File: src/rtl/conv_pool_if.sv
// Handshake bundle between the conv/pool scheduler and its surrounding datapath.
// master = scheduler side, slave = stream source / MAC / pooling side.
interface conv_pool_if #(
   parameter int unsigned ADDR_W = 8
);
   logic              clr;
   logic              in_valid;
   logic              ifm_we;
   logic [ADDR_W-1:0] ifm_waddr;
   logic              w_we;
   logic [3:0]        w_waddr;
   logic              conv_go;
   logic [ADDR_W-1:0] conv_base;
   logic [ADDR_W-1:0] ofm_idx;
   logic              conv_done;
   logic              pool_go;
   logic [ADDR_W-1:0] pool_base;
   logic              pool_done;
   logic              busy;
   logic              frame_done;
   logic              err_overrun;

   modport master (
      input  clr, in_valid, conv_done, pool_done,
      output ifm_we, ifm_waddr, w_we, w_waddr,
             conv_go, conv_base, ofm_idx,
             pool_go, pool_base,
             busy, frame_done, err_overrun
   );

   modport slave (
      output clr, in_valid, conv_done, pool_done,
      input  ifm_we, ifm_waddr, w_we, w_waddr,
             conv_go, conv_base, ofm_idx,
             pool_go, pool_base,
             busy, frame_done, err_overrun
   );
endinterface

File: src/rtl/conv_pool_scheduler.sv
// Control sequencer for the IFM load, 3x3 conv window issue and 2x2 max-pool issue.
// Generates buffer addresses, go strobes and frame status; no pixel arithmetic.
module conv_pool_scheduler #(
   parameter int unsigned IMG_W  = 14,
   parameter int unsigned K      = 3,
   parameter int unsigned ADDR_W = 8
) (
   input  logic          clk,
   input  logic          rst_n,
   conv_pool_if.master   bus
);

   localparam int unsigned OUT_W = IMG_W - K + 1;
   localparam int unsigned NCONV = OUT_W * OUT_W;
   localparam int unsigned PW    = OUT_W / 2;
   localparam int unsigned NPOOL = PW * PW;
   localparam int unsigned NPIX  = IMG_W * IMG_W;
   localparam int unsigned NW    = K * K;
   localparam int unsigned CW    = $clog2(OUT_W + 1);
   localparam int unsigned PCW   = $clog2(PW + 1);

   typedef enum logic [2:0] {
      S_IDLE,
      S_LOAD,
      S_CONV_ISSUE,
      S_CONV_WAIT,
      S_POOL_ISSUE,
      S_POOL_WAIT,
      S_DONE
   } state_e;

   state_e            state_q, state_d;
   logic [ADDR_W-1:0] load_cnt_q, load_cnt_d;
   logic [CW-1:0]     crow_q, crow_d, ccol_q, ccol_d;
   logic [PCW-1:0]    prow_q, prow_d, pcol_q, pcol_d;
   logic              err_q, err_d;

   logic              conv_go_q, pool_go_q, busy_q, frame_done_q;
   logic [ADDR_W-1:0] conv_base_q, ofm_idx_q, pool_base_q;

   logic              ifm_we_c;
   logic              in_load_c;

   // Stream writes are only accepted while idle or loading and within the image.
   assign in_load_c = (state_q == S_IDLE) || (state_q == S_LOAD);
   assign ifm_we_c  = bus.in_valid && in_load_c && (32'(load_cnt_q) < NPIX);

   assign bus.ifm_we      = ifm_we_c;
   assign bus.ifm_waddr   = load_cnt_q;
   assign bus.w_we        = ifm_we_c && (32'(load_cnt_q) < NW);
   assign bus.w_waddr     = load_cnt_q[3:0];
   assign bus.conv_go     = conv_go_q;
   assign bus.conv_base   = conv_base_q;
   assign bus.ofm_idx     = ofm_idx_q;
   assign bus.pool_go     = pool_go_q;
   assign bus.pool_base   = pool_base_q;
   assign bus.busy        = busy_q;
   assign bus.frame_done  = frame_done_q;
   assign bus.err_overrun = err_q;

   // Next-state and counter update.
   always_comb begin
      state_d    = state_q;
      load_cnt_d = load_cnt_q;
      crow_d     = crow_q;
      ccol_d     = ccol_q;
      prow_d     = prow_q;
      pcol_d     = pcol_q;
      err_d      = err_q;

      if (bus.clr) begin
         state_d    = S_IDLE;
         load_cnt_d = '0;
         crow_d     = '0;
         ccol_d     = '0;
         prow_d     = '0;
         pcol_d     = '0;
      end else begin
         case (state_q)
            S_IDLE: begin
               if (bus.in_valid) begin
                  state_d    = S_LOAD;
                  load_cnt_d = ADDR_W'(1);
                  err_d      = 1'b0;
               end
            end
            S_LOAD: begin
               if (bus.in_valid) begin
                  if (32'(load_cnt_q) == NPIX - 1) begin
                     state_d    = S_CONV_ISSUE;
                     load_cnt_d = '0;
                  end else begin
                     load_cnt_d = load_cnt_q + ADDR_W'(1);
                  end
               end
            end
            S_CONV_ISSUE: begin
               state_d = S_CONV_WAIT;
            end
            S_CONV_WAIT: begin
               if (bus.conv_done) begin
                  if (32'(ofm_idx_q) == NCONV - 1) begin
                     state_d = S_POOL_ISSUE;
                     crow_d  = '0;
                     ccol_d  = '0;
                  end else begin
                     state_d = S_CONV_ISSUE;
                     if (32'(ccol_q) == OUT_W - 1) begin
                        ccol_d = '0;
                        crow_d = crow_q + CW'(1);
                     end else begin
                        ccol_d = ccol_q + CW'(1);
                     end
                  end
               end
            end
            S_POOL_ISSUE: begin
               state_d = S_POOL_WAIT;
            end
            S_POOL_WAIT: begin
               if (bus.pool_done) begin
                  if ((32'(prow_q) * PW + 32'(pcol_q)) == NPOOL - 1) begin
                     state_d = S_DONE;
                     prow_d  = '0;
                     pcol_d  = '0;
                  end else begin
                     state_d = S_POOL_ISSUE;
                     if (32'(pcol_q) == PW - 1) begin
                        pcol_d = '0;
                        prow_d = prow_q + PCW'(1);
                     end else begin
                        pcol_d = pcol_q + PCW'(1);
                     end
                  end
               end
            end
            S_DONE: begin
               state_d = S_IDLE;
            end
            default: begin
               state_d = S_IDLE;
            end
         endcase

         // Stream data arriving while the frame is being processed is dropped and flagged.
         if (bus.in_valid && !in_load_c) begin
            err_d = 1'b1;
         end
      end
   end

   // State, counters and Moore-decoded outputs, all registered from the next values.
   always_ff @(posedge clk or negedge rst_n) begin
      if (!rst_n) begin
         state_q      <= S_IDLE;
         load_cnt_q   <= '0;
         crow_q       <= '0;
         ccol_q       <= '0;
         prow_q       <= '0;
         pcol_q       <= '0;
         err_q        <= 1'b0;
         conv_go_q    <= 1'b0;
         pool_go_q    <= 1'b0;
         busy_q       <= 1'b0;
         frame_done_q <= 1'b0;
         conv_base_q  <= '0;
         ofm_idx_q    <= '0;
         pool_base_q  <= '0;
      end else begin
         state_q      <= state_d;
         load_cnt_q   <= load_cnt_d;
         crow_q       <= crow_d;
         ccol_q       <= ccol_d;
         prow_q       <= prow_d;
         pcol_q       <= pcol_d;
         err_q        <= err_d;
         conv_go_q    <= (state_d == S_CONV_ISSUE);
         pool_go_q    <= (state_d == S_POOL_ISSUE);
         busy_q       <= (state_d != S_IDLE);
         frame_done_q <= (state_d == S_DONE);
         conv_base_q  <= ADDR_W'(32'(crow_d) * IMG_W + 32'(ccol_d));
         ofm_idx_q    <= ADDR_W'(32'(crow_d) * OUT_W + 32'(ccol_d));
         pool_base_q  <= ADDR_W'(2 * OUT_W * 32'(prow_d) + 2 * 32'(pcol_d));
      end
   end

endmodule

File: src/flat_wrapper.sv
// flat-port wrapper written by rule: the top's interface ports become plain ports
module conv_pool_scheduler_flat 
#(
   parameter int unsigned IMG_W  = 14,
   parameter int unsigned K      = 3,
   parameter int unsigned ADDR_W = 8
)
  (clk, rst_n, bus_clr, bus_in_valid, bus_conv_done, bus_pool_done, bus_ifm_we, bus_ifm_waddr, bus_w_we, bus_w_waddr, bus_conv_go, bus_conv_base, bus_ofm_idx, bus_pool_go, bus_pool_base, bus_busy, bus_frame_done, bus_err_overrun);
  conv_pool_if #(.ADDR_W(ADDR_W)) bus_i ();
  input  logic clk;
  input  logic rst_n;
  input wire logic [$bits(bus_i.clr)-1:0] bus_clr;
  input wire logic [$bits(bus_i.in_valid)-1:0] bus_in_valid;
  input wire logic [$bits(bus_i.conv_done)-1:0] bus_conv_done;
  input wire logic [$bits(bus_i.pool_done)-1:0] bus_pool_done;
  output wire logic [$bits(bus_i.ifm_we)-1:0] bus_ifm_we;
  output wire logic [$bits(bus_i.ifm_waddr)-1:0] bus_ifm_waddr;
  output wire logic [$bits(bus_i.w_we)-1:0] bus_w_we;
  output wire logic [$bits(bus_i.w_waddr)-1:0] bus_w_waddr;
  output wire logic [$bits(bus_i.conv_go)-1:0] bus_conv_go;
  output wire logic [$bits(bus_i.conv_base)-1:0] bus_conv_base;
  output wire logic [$bits(bus_i.ofm_idx)-1:0] bus_ofm_idx;
  output wire logic [$bits(bus_i.pool_go)-1:0] bus_pool_go;
  output wire logic [$bits(bus_i.pool_base)-1:0] bus_pool_base;
  output wire logic [$bits(bus_i.busy)-1:0] bus_busy;
  output wire logic [$bits(bus_i.frame_done)-1:0] bus_frame_done;
  output wire logic [$bits(bus_i.err_overrun)-1:0] bus_err_overrun;
  assign bus_i.clr = bus_clr;
  assign bus_i.in_valid = bus_in_valid;
  assign bus_i.conv_done = bus_conv_done;
  assign bus_i.pool_done = bus_pool_done;
  assign bus_ifm_we = bus_i.ifm_we;
  assign bus_ifm_waddr = bus_i.ifm_waddr;
  assign bus_w_we = bus_i.w_we;
  assign bus_w_waddr = bus_i.w_waddr;
  assign bus_conv_go = bus_i.conv_go;
  assign bus_conv_base = bus_i.conv_base;
  assign bus_ofm_idx = bus_i.ofm_idx;
  assign bus_pool_go = bus_i.pool_go;
  assign bus_pool_base = bus_i.pool_base;
  assign bus_busy = bus_i.busy;
  assign bus_frame_done = bus_i.frame_done;
  assign bus_err_overrun = bus_i.err_overrun;
  conv_pool_scheduler #(.IMG_W(IMG_W), .K(K), .ADDR_W(ADDR_W)) u_core (.clk(clk), .rst_n(rst_n), .bus(bus_i));
endmodule
File: config.mk
export PLATFORM = ihp-sg13g2
export DESIGN_NAME = conv_pool_scheduler_flat
export DESIGN_NICKNAME = d
export VERILOG_FILES = /design/src/rtl/conv_pool_if.sv /design/src/rtl/conv_pool_scheduler.sv /design/src/flat_wrapper.sv
export SDC_FILE = /design/constraint.sdc
export NUM_CORES = 1
export LEC_CHECK = 0
export ABC_AREA = 1
export BUFFER_PORTS_ARGS = -buffer_cell sg13g2_buf_1
export CORE_AREA = 24 24 153 156
export DETAILED_ROUTE_END_ITERATION = 6
export DIE_AREA = 0 0 177 180
export SKIP_CTS_REPAIR_TIMING = 1
export SLEW_MARGIN = 10
export SYNTH_ARGS = -nofsm -noshare
export SYNTH_HDL_FRONTEND = slang
export SYNTH_SLANG_ARGS = --single-unit
File: constraint.sdc
create_clock -name clk -period 1.9 [get_ports clk]
set_input_delay 0.095 -clock clk [delete_from_list [all_inputs] [get_ports clk]]
set_output_delay 0.095 -clock clk [all_outputs]
set_load 0.01 [all_outputs]
==> reports/metrics.cfg, run 1 <==
[outcome]
status=finished clean

[cells_and_area]
final_cell_area_mm2=0.005492
final_common_cell=buf_1
instances_no_fill=422
antenna_cells=0
final.fill_count=1136
finalNetCount=430
syn_to_final_growth_pct=13.20
final_cell_mix=74 x buf_1, 60 x nand2_1, 55 x inv_1
drive_gt1_frac=0.09716

[logic_synthesis]
yosysTopAreaCell=dfrbpq_1
dominantRegCellSynth=dfrbpq_1
synth_warnings=1
synth_area_mm2=0.004852
yosysSeqAreaShare=0.4847
ys_types=27
postSynthAreaPerCell_um2=13.86
syn_inst=350
synth_nets=356
synthSimpleGateAreaFrac=0.2966
ys_top_cells_by_area=dfrbpq_1 48%, nand2_1 9.4%, nor2_1 7.0%
synth_compound_area_frac=0.07254
synthXorXnorAreaFrac=0.05385
ys_ff_latch=48
synth_top_area_share=0.4847
synth_comb_area_leader=simple AND/OR/NAND/NOR gates
muxShareOfSynthArea=0.003740

[power_and_ir_drop]
powerDensity_mw_per_mm2=337.8
seqPwrFrac=0.746
combPwrFrac=0.042
clkPwrFrac=0.211
p_switching_uw=278.1
intPower_uw=1576
peakVddDrop_mv=3.479
p_leak_uw=0.6986
swShare=0.1499

[global_routing]
grt_pass1_wl_um=14250
gr-usage-all-layers=0.03923
grt_pass1_vias=2339
grt_start_max_net_pins=9
overflow=0
grt_antenna_before_repair=0

[cts]
clk_latency_ns=0.24
ctsLongestPathBuffers=2
cts_tree=done
cts.htree.levels=3
cts_buffers=9
clock-sinks=48
cts.clk_slew.worst_paths_ns=0.05
clock-root-buffer=buf_4

[floorplanning]
die_w_um=177
io_pins=49
tap_cells=0
die_h_um=180
start_util=0.2935
core-area_mm2=0.01653
die_area_mm2=0.03186
fp-row-count=34

[sta]
rsz0062_at_grt=true
setup_violations=0
slew_violations=0
finalHoldViolCount=0
fmax_ghz=0.5616
post-route-min-period_ns=1.781
relSlewSlack=0.8989
drv_fanout=0
worstMarginPinSlew_ns=0.2534
fin_crit_sh=0.9372
skew_ns=0.006994

[critical_path]
end_kind=flip-flop
cpPeakStageDelay_ns=0.22
reg2reg_slack_ns=0.12
path_buf_inv=2
cp_slowest_cell=dfrbpq_2
path_cells=nand3_1 -> nor3_2 -> nand3_1 -> nand2_1 -> nand3_1 -> inv_2 -> nand2_2 -> nand2_2 -> nand2_2 -> o21ai_1 -> inv_2 -> o21ai_1 -> xor2_1
crit_fanout=6
crit_type=reg -> reg
required_ns=2.01
cp_data_arrival_time_ns=1.89
critPathLaunchType=flip-flop
cp_top_family=simple AND/OR/NAND/NOR gates

[worst_hold_path]
hp-class=in -> reg

[place]
gp_congestion=0.5252
dp.cells=399
placed_cell_area_mm2=0.005207
port_buffers=47
dp_hpwl_um=7431

[route]
wl_per_cell_um=21.73
num_vias=2337
ant_nets=0
drtIter0Drc=95
wirelength_um=9170
drc_errors=0
avgViaCountPerCell=5.538
first_pass_iters=4

[job]
maxCapViolCount=0

synth_stat cells (all sizes together), types with 6 or more instances:
cell	instances
a21oi	23
xor2	6
xnor2	12
o21ai	8
nor3	16
inv	60
nand3	15
buf	11
dfrbpq	48
nand2b	7
nand2	71
nor2	49
nor2b	8
logic make-up (layout without fill, tap and decap cells):
kind of cell,count (synthesis),in the layout
flip-flops,48,48
multiplexers,1,1
buffers and inverters,71,143
AO/OA/AOI/OAI,36,36
AND/OR/NAND/NOR,175,175
XOR/XNOR,18,18
other,1,1
path summary, 6_finish.rpt:
check                      depth (start not counted)                   start                       to
setup / recovery                                  13        u_core.ccol_q[0]  u_core.bus.conv_base[6]
hold / removal                                     4            bus_in_valid   u_core.bus.err_overrun
setup reg to reg                                  13        u_core.ccol_q[0]  u_core.bus.conv_base[6]
hold reg to reg                                    1  u_core.bus.err_overrun   u_core.bus.err_overrun
max in group asynchronous                          3                   rst_n         u_core.pcol_q[2]
min in group asynchronous                          1                   rst_n         u_core.pcol_q[0]
flip-flops by register name, summed over array words and instances (netlist names):
register                cells
u_core.crow_q               4
u_core.ccol_q               4
u_core.bus.ifm_waddr        8
u_core.state_q              3
u_core.bus.err_overrun      1
u_core.bus.busy             1
u_core.bus.pool_go          1
u_core.bus.ofm_idx          6
u_core.bus.pool_base        5
u_core.bus.conv_go          1
u_core.bus.frame_done       1
u_core.pcol_q               3
u_core.prow_q               3
u_core.bus.conv_base        7
metal layers:
metal / wire length, um / part of all wire / vias to the layer above / global-route usage
Metal1: - / - / 1267 / -
Metal2: 4962 / 0.54 / 1035 / 0.09692
Metal3: 4078 / 0.44 / 35 / 0.06323
Metal5: 0 / 0 / - / 0
Metal4: 129 / 0.014 / 0 / 0
worst reg2reg max path, stage by stage, from the launching register on:
cell,delay [ns]
dfrbpq_2,0.22
nand3_1,0.13
nor3_2,0.19
nand3_1,0.18
nand2_1,0.08
nand3_1,0.16
inv_2,0.08
nand2_2,0.06
nand2_2,0.05
nand2_2,0.04
o21ai_1,0.08
inv_2,0.07
o21ai_1,0.17
xor2_1,0.14
power by group through the flow:
stage | clock (uW) | sequential, uW | combinational (uW)
after CTS | 410 | 1380 | 79.1
final | 392 | 1380 | 78.8
after detailed placement | 0 | 1400 | 78.5
after global routing | 450 | 1380 | 88.9
after global placement | 0 | 1400 | 77.4
after floorplan | 0 | 1400 | 39.3
metrics by stage:
step	worst slack [ns]	util	hold WS (ns)	total power [uW]	TNS, ns
global route	-0.04000	0.3322	0.1301	1921	-0.1229
finish	0.1194	0.3322	0.1389	1855	0
global placement	0.1418	0.3150	0.3046	1480	0
CTS	0.06653	0.3229	0.1263	1872	0
floorplan	0.3838	-	0.1920	1444	0
detailed placement	0.08671	0.3150	0.3023	1481	0
final cells by class:
class	count	area [um^2]	share of cell area
clock buffer	9	130.6	0.02379
inverter	60	342.9	0.06244
multi-input combinational	230	2117	0.3855
sequential	48	2357	0.4291
tie	1	7.258	0.001321
timing repair buffer	74	537.1	0.09779
Note: power is estimated with default switching activity, not from simulation.
==> inputs of run 2 (changes only) <==
- clock period: 1.9 -> 2 ns (I/O delays scaled with it)
==> run 2 against run 1 <==
Clock skew shrank 0.0019 ns. Maximum frequency grew 0.87%. Via count shrank 6.2%. Worst hold slack gained 0.0097 ns. Global-route usage shrank 0.16 points. Total power shrank 5.9%. Setup slack gained 0.12 ns. Register-to-register slack gained 0.12 ns. Routed wire length shrank 6.5%. Combinational power shrank 7.9%. Highest routed layer unchanged.
==> reports/metrics.cfg, run 2 (same netlist as run 1, synthesis figures left out) <==
[critical_path]
required_ns=2.11  ; +0.10 ns
cp_data_arrival_time_ns=1.87  ; -0.02 ns
crit_fanout=6  ; unchanged
crit_type=reg -> reg
end_kind=flip-flop
reg2reg_slack_ns=0.23  ; +0.12 ns
rr_worst_depth=15  ; +2
rr_startpoint=u_core.ccol_q[0]
r2r_end=u_core.bus.conv_base[6]
critPathLaunchType=flip-flop

[place]
port_buffers=47  ; unchanged
dpl_worst_slack_ns=0.1530  ; +0.06633 ns
placed_cell_area_mm2=0.005186  ; -0.42%
gp_congestion=0.5279  ; +0.51%
dp_hpwl_um=7156  ; -3.7%

[sta]
slew_violations=0  ; unchanged
worst_slack_ns=0.2346  ; +0.1153 ns
fin_crit_sh=0.8827  ; -0.05450
post-route-min-period_ns=1.765  ; -0.01528 ns
rsz0062_at_grt=true
skew_ns=0.005055  ; -0.001939 ns
fmax_ghz=0.5665  ; +0.87%
drv_fanout=0  ; unchanged
finalHoldViolCount=0  ; unchanged
tns_ns=0  ; unchanged
whs_ns=0.1487  ; +0.009743 ns
relSlewSlack=0.8981  ; about the same
setup_violations=0  ; unchanged
worstMarginPinSlew_ns=0.2556  ; +0.002182 ns

[floorplanning]
die_area_mm2=0.03186  ; unchanged
core-area_mm2=0.01653  ; unchanged
die_w_um=177  ; unchanged
die_h_um=180  ; unchanged
fp-row-count=34  ; unchanged
io_pins=49  ; unchanged
tap_cells=0  ; unchanged
start_util=0.2935  ; unchanged

[cells_and_area]
largest_reg_flops=8  ; unchanged
syn_to_final_growth_pct=10.02
finalNetCount=414  ; -3.7%
final_common_cell=nand2_1
final_cell_area_mm2=0.005338  ; -2.8%
drive_gt1_frac=0.07882  ; -0.01834
final_cell_mix=62 x nand2_1, 57 x buf_1, 55 x inv_1
antenna_cells=0  ; unchanged

[route]
wl_metal2_um=4619  ; -6.9%
wirelength_um=8576  ; -6.5%
dr_wl_metal3_um=3817  ; -6.4%
top_layer=Metal4
drtIter0Drc=52  ; -45%
avgViaCountPerCell=5.399  ; -2.5%
ant_nets=0  ; unchanged
dr_wl_metal4_um=139  ; +7.8%
drc_errors=0  ; unchanged
first_pass_iters=4  ; unchanged
num_vias=2192  ; -6.2%
wl_per_cell_um=21.12  ; -2.8%

[job]
maxCapViolCount=0  ; unchanged

[cts]
cts_tree=done
cts.htree.levels=3  ; unchanged
cts_buffers=9  ; unchanged
cts.clk_slew.worst_paths_ns=0.05  ; about the same
ctsLongestPathBuffers=2  ; unchanged
clock-sinks=48  ; unchanged
clk_latency_ns=0.23  ; about the same
clock-root-buffer=buf_4

[power_and_ir_drop]
clkPwrFrac=0.205  ; -0.006
powerDensity_mw_per_mm2=326.9  ; -3.2%
intPower_uw=1497  ; -5.0%
p_switching_uw=246.7  ; -11%
seqPwrFrac=0.754  ; +0.008
peakVddDrop_mv=1.656  ; -52%
combPwrFrac=0.042  ; about the same
swShare=0.1414  ; -0.008514
p_leak_uw=0.7116  ; +1.9%

[global_routing]
grt_start_max_net_pins=9  ; unchanged
grt_pass1_wl_um=13720  ; -3.7%
grt_antenna_before_repair=0  ; unchanged
gr-usage-all-layers=0.03767  ; -0.001566
grt_pass1_vias=2274  ; -2.8%
overflow=0  ; unchanged

[worst_hold_path]
hp-class=in -> async

[outcome]
status=finished clean

-- run 2: final cells by class --
type / count / area [um^2]
multi-input combinational: 230 / 2083
fill: 1125 / 11190
inverter: 60 / 342.9
clock buffer: 9 / 130.6
tie: 1 / 7.258
timing repair buffer: 58 / 422.8
sequential: 48 / 2351
-- run 2: worst max path at each step --
stage | start | endpoint | slack [ns] | depth (start not counted)
3_5_place_dp | u_core.ccol_q[0] | u_core.bus.conv_base[6] | 0.15 | 11
3_3_place_gp | u_core.ccol_q[0] | u_core.bus.conv_base[6] | 0.20 | 11
5_1_grt | u_core.ccol_q[0] | u_core.bus.conv_base[5] | -0.02 | 16
2_1_floorplan | u_core.ccol_q[0] | u_core.bus.conv_base[6] | 0.48 | 13
4_1_cts | u_core.ccol_q[0] | u_core.bus.conv_base[6] | 0.12 | 11
6_report | u_core.ccol_q[0] | u_core.bus.conv_base[6] | 0.23 | 15
-- run 2: layer usage --
metal	global-route usage	up-vias
Metal1	-	1230
Metal2	0.09498	935
Metal3	0.05918	27
Metal4	0	0
Metal5	0	-
-- run 2: metrics by stage --
| stage | utilization | total power [uW] | cells |
|---|---|---|---|
| final | 0.3229 | 1745 | 406 |
| after global routing | 0.3229 | 1806 | 406 |
| after CTS | 0.3216 | 1762 | 405 |
| after detailed placement | 0.3137 | 1406 | 396 |
| after global placement | 0.3137 | 1405 | 396 |
| after floorplan | - | 1371 | 350 |
-- run 2: power by group through the flow --
stage                     Clock [uW]  Sequential, uW  Combinational, uW
final                            357            1320               72.6
after global placement             0            1330               73.1
after floorplan                    0            1330               37.3
after global routing             409            1310               82.5
after CTS                        374            1310               73.9
after detailed placement           0            1330               73.7
-- run 2: worst max-delay path, stage by stage (launching register included) --
cell and delay (ns):
dfrbpq_1 0.23, nand3_1 0.16, nor3_2 0.16, nand2_1 0.08, nand2_1 0.08, inv_1 0.04, nor2_1 0.14, nand2_2 0.10
nand2_2 0.06, nand2_1 0.07, a21oi_1 0.13, o21ai_1 0.09, buf_2 0.10, inv_1 0.06, nor2_2 0.04, xor2_1 0.10
==> inputs of run 3 (changes only) <==
- CORE_AREA: 24 24 153 156 -> 35 35 164 167
- CTS_CLUSTER_DIAMETER: default -> 100
- DIE_AREA: 0 0 177 180 -> 0 0 199 202
==> run 3 against run 2 <==
Utilization is 0.33 points higher. Die area grew 26%. Sequential cell count did not move. Largest power group unchanged. Sequential share of layout area is 0.44 points lower. Count of clock-buffer cells in the layout did not move. Clock power grew 3%. Critical path depth down 1. Combinational power is 1% higher. Non-clock buffer count grew 6.
==> reports/metrics.cfg, run 3 (same netlist as run 1, synthesis figures left out) <==
[outcome]
status=finished clean

[job]
maxCapViolCount=0  ; unchanged

[floorplanning]
start_util=0.2935  ; unchanged
core-area_mm2=0.01653  ; unchanged
die_area_mm2=0.04020  ; +26%
die_w_um=199  ; +12%
die_h_um=202  ; +12%
fp-row-count=34  ; unchanged
tap_cells=0  ; unchanged
io_pins=49  ; unchanged

[global_routing]
grt_pass1_vias=2258  ; -0.70%
grt_antenna_before_repair=0  ; unchanged
grt_start_max_net_pins=9  ; unchanged
overflow=0  ; unchanged
grt_pass1_wl_um=14200  ; +3.5%
gr-usage-all-layers=0.03111  ; -0.006556

[place]
dp_hpwl_um=7748  ; +8.3%
placed_cell_area_mm2=0.005178  ; -0.14%
dp.cells=395  ; -0.25%
gp_congestion=0.5154  ; -2.4%
port_buffers=47  ; unchanged

[critical_path]
crit_fanout=6  ; unchanged
path_buf_inv=2  ; -1
cp_slowest_cell=dfrbpq_1
crit_path_start=u_core.ccol_q[0]
path_cells=nand3_1 -> nor3_2 -> nor2_1 -> nand2_1 -> nand2b_1 -> nand2_2 -> nand2_2 -> nand2_1 -> a21oi_1 -> o21ai_1 -> buf_2 -> inv_1 -> nor2_2 -> xor2_1
cp_top_family=simple AND/OR/NAND/NOR gates
required_ns=2.11  ; about the same
rr_startpoint=u_core.ccol_q[0]
r2r_end=u_core.bus.conv_base[6]
end_kind=flip-flop
path_depth=14  ; -1
cp_data_arrival_time_ns=1.92  ; +0.05 ns
crit_path_end=u_core.bus.conv_base[6]
rr_worst_depth=14  ; -1
crit_type=reg -> reg
critPathLaunchType=flip-flop
reg2reg_slack_ns=0.19  ; -0.04 ns
cpPeakStageDelay_ns=0.24  ; about the same

[cts]
clock-sinks=48  ; unchanged
clk_latency_ns=0.23  ; about the same
cts.clk_slew.worst_paths_ns=0.05  ; about the same
cts_tree=done
clock-root-buffer=buf_4
cts_buffers=9  ; unchanged
ctsLongestPathBuffers=2  ; unchanged
cts.htree.levels=3  ; unchanged

[route]
avgViaCountPerCell=5.539  ; +2.6%
drtIter0Drc=66  ; +27%
wl_per_cell_um=22.66  ; +7.3%
num_vias=2282  ; +4.1%
wirelength_um=9335  ; +8.9%
ant_nets=0  ; unchanged
first_pass_iters=4  ; unchanged
drc_errors=0  ; unchanged

[sta]
drv_fanout=0  ; unchanged
rsz0062_at_grt=false
worstMarginPinSlew_ns=0.2341  ; -0.02152 ns
finalHoldViolCount=0  ; unchanged
post-route-min-period_ns=1.806  ; +0.04028 ns
whs_ns=0.1477  ; -0.0009510 ns
tns_ns=0  ; unchanged
setup_violations=0  ; unchanged
fin_crit_sh=0.9028  ; +0.02014
skew_ns=0.004110  ; -0.0009453 ns
relSlewSlack=0.9066  ; +0.008584
fmax_ghz=0.5538  ; -2.2%
slew_violations=0  ; unchanged

[cells_and_area]
syn_to_final_growth_pct=11.14
finalNetCount=420  ; +1.4%
final_cell_area_mm2=0.005392  ; +1.0%
instances_no_fill=412  ; +1.5%
drive_gt1_frac=0.08252  ; +0.003707
antenna_cells=0  ; unchanged
largest_reg_flops=8  ; unchanged
final_cell_mix=62 x nand2_1, 62 x buf_1, 55 x inv_1

[worst_hold_path]
hp-class=in -> async

[power_and_ir_drop]
p_leak_uw=0.7086  ; -0.43%
powerDensity_mw_per_mm2=325.7  ; -0.34%
peakVddDrop_mv=3.730  ; +130%

## run 3: changes by cell type in the layout (fill, tap and decap cells not counted)
cell and change:
nor2_2 +1, buf_4 +1, buf_1 +5, nor2_1 -1
## run 3: through the flow
| step | utilization | total power (uW) | worst slack [ns] |
|---|---|---|---|
| 2_1_floorplan | - | 1371 | 0.4838 |
| 6_report | 0.3262 | 1757 | 0.1944 |
| 3_3_place_gp | 0.3132 | 1405 | 0.1917 |
| 4_1_cts | 0.3211 | 1775 | 0.06809 |
| 3_5_place_dp | 0.3132 | 1408 | 0.09302 |
| 5_1_grt | 0.3262 | 1814 | 0.01338 |
## run 3: area by class of cell
class | count | area, um^2
Clock buffer | 9 | 130.6
Fill cell | 1119 | 11140
Inverter | 60 | 342.9
Multi-Input combinational cell | 230 | 2087
Sequential cell | 48 | 2351
Tie cell | 1 | 7.258
Timing Repair Buffer | 64 | 473.6
## run 3: where the power goes
group	total (uW)	internal [uW]	switching, uW
combinational	73.5	22.6	50.9
sequential	1310	1310	5.96
clock	368	165	202
total	1760	1500	259
## run 3: how the worst min path moves through the flow
| stage | start | endpoint | cells past startpoint |
|---|---|---|---|
| floorplan | rst_n | u_core.bus.busy | 0 |
| global placement | u_core.bus.err_overrun | u_core.bus.err_overrun | 1 |
| finish | rst_n | u_core.pcol_q[2] | 1 |
| CTS | bus_pool_done | u_core.pcol_q[0] | 5 |
| global route | rst_n | u_core.pcol_q[2] | 1 |
| detailed placement | u_core.bus.err_overrun | u_core.bus.err_overrun | 1 |
## run 3: routing by layer
layer | global-route usage | share of wire | wire length [um]
Metal5 | 0 | 0 | 0
Metal4 | 0 | 0.026 | 242
Metal3 | 0.04997 | 0.43 | 4017
Metal2 | 0.07693 | 0.54 | 5075
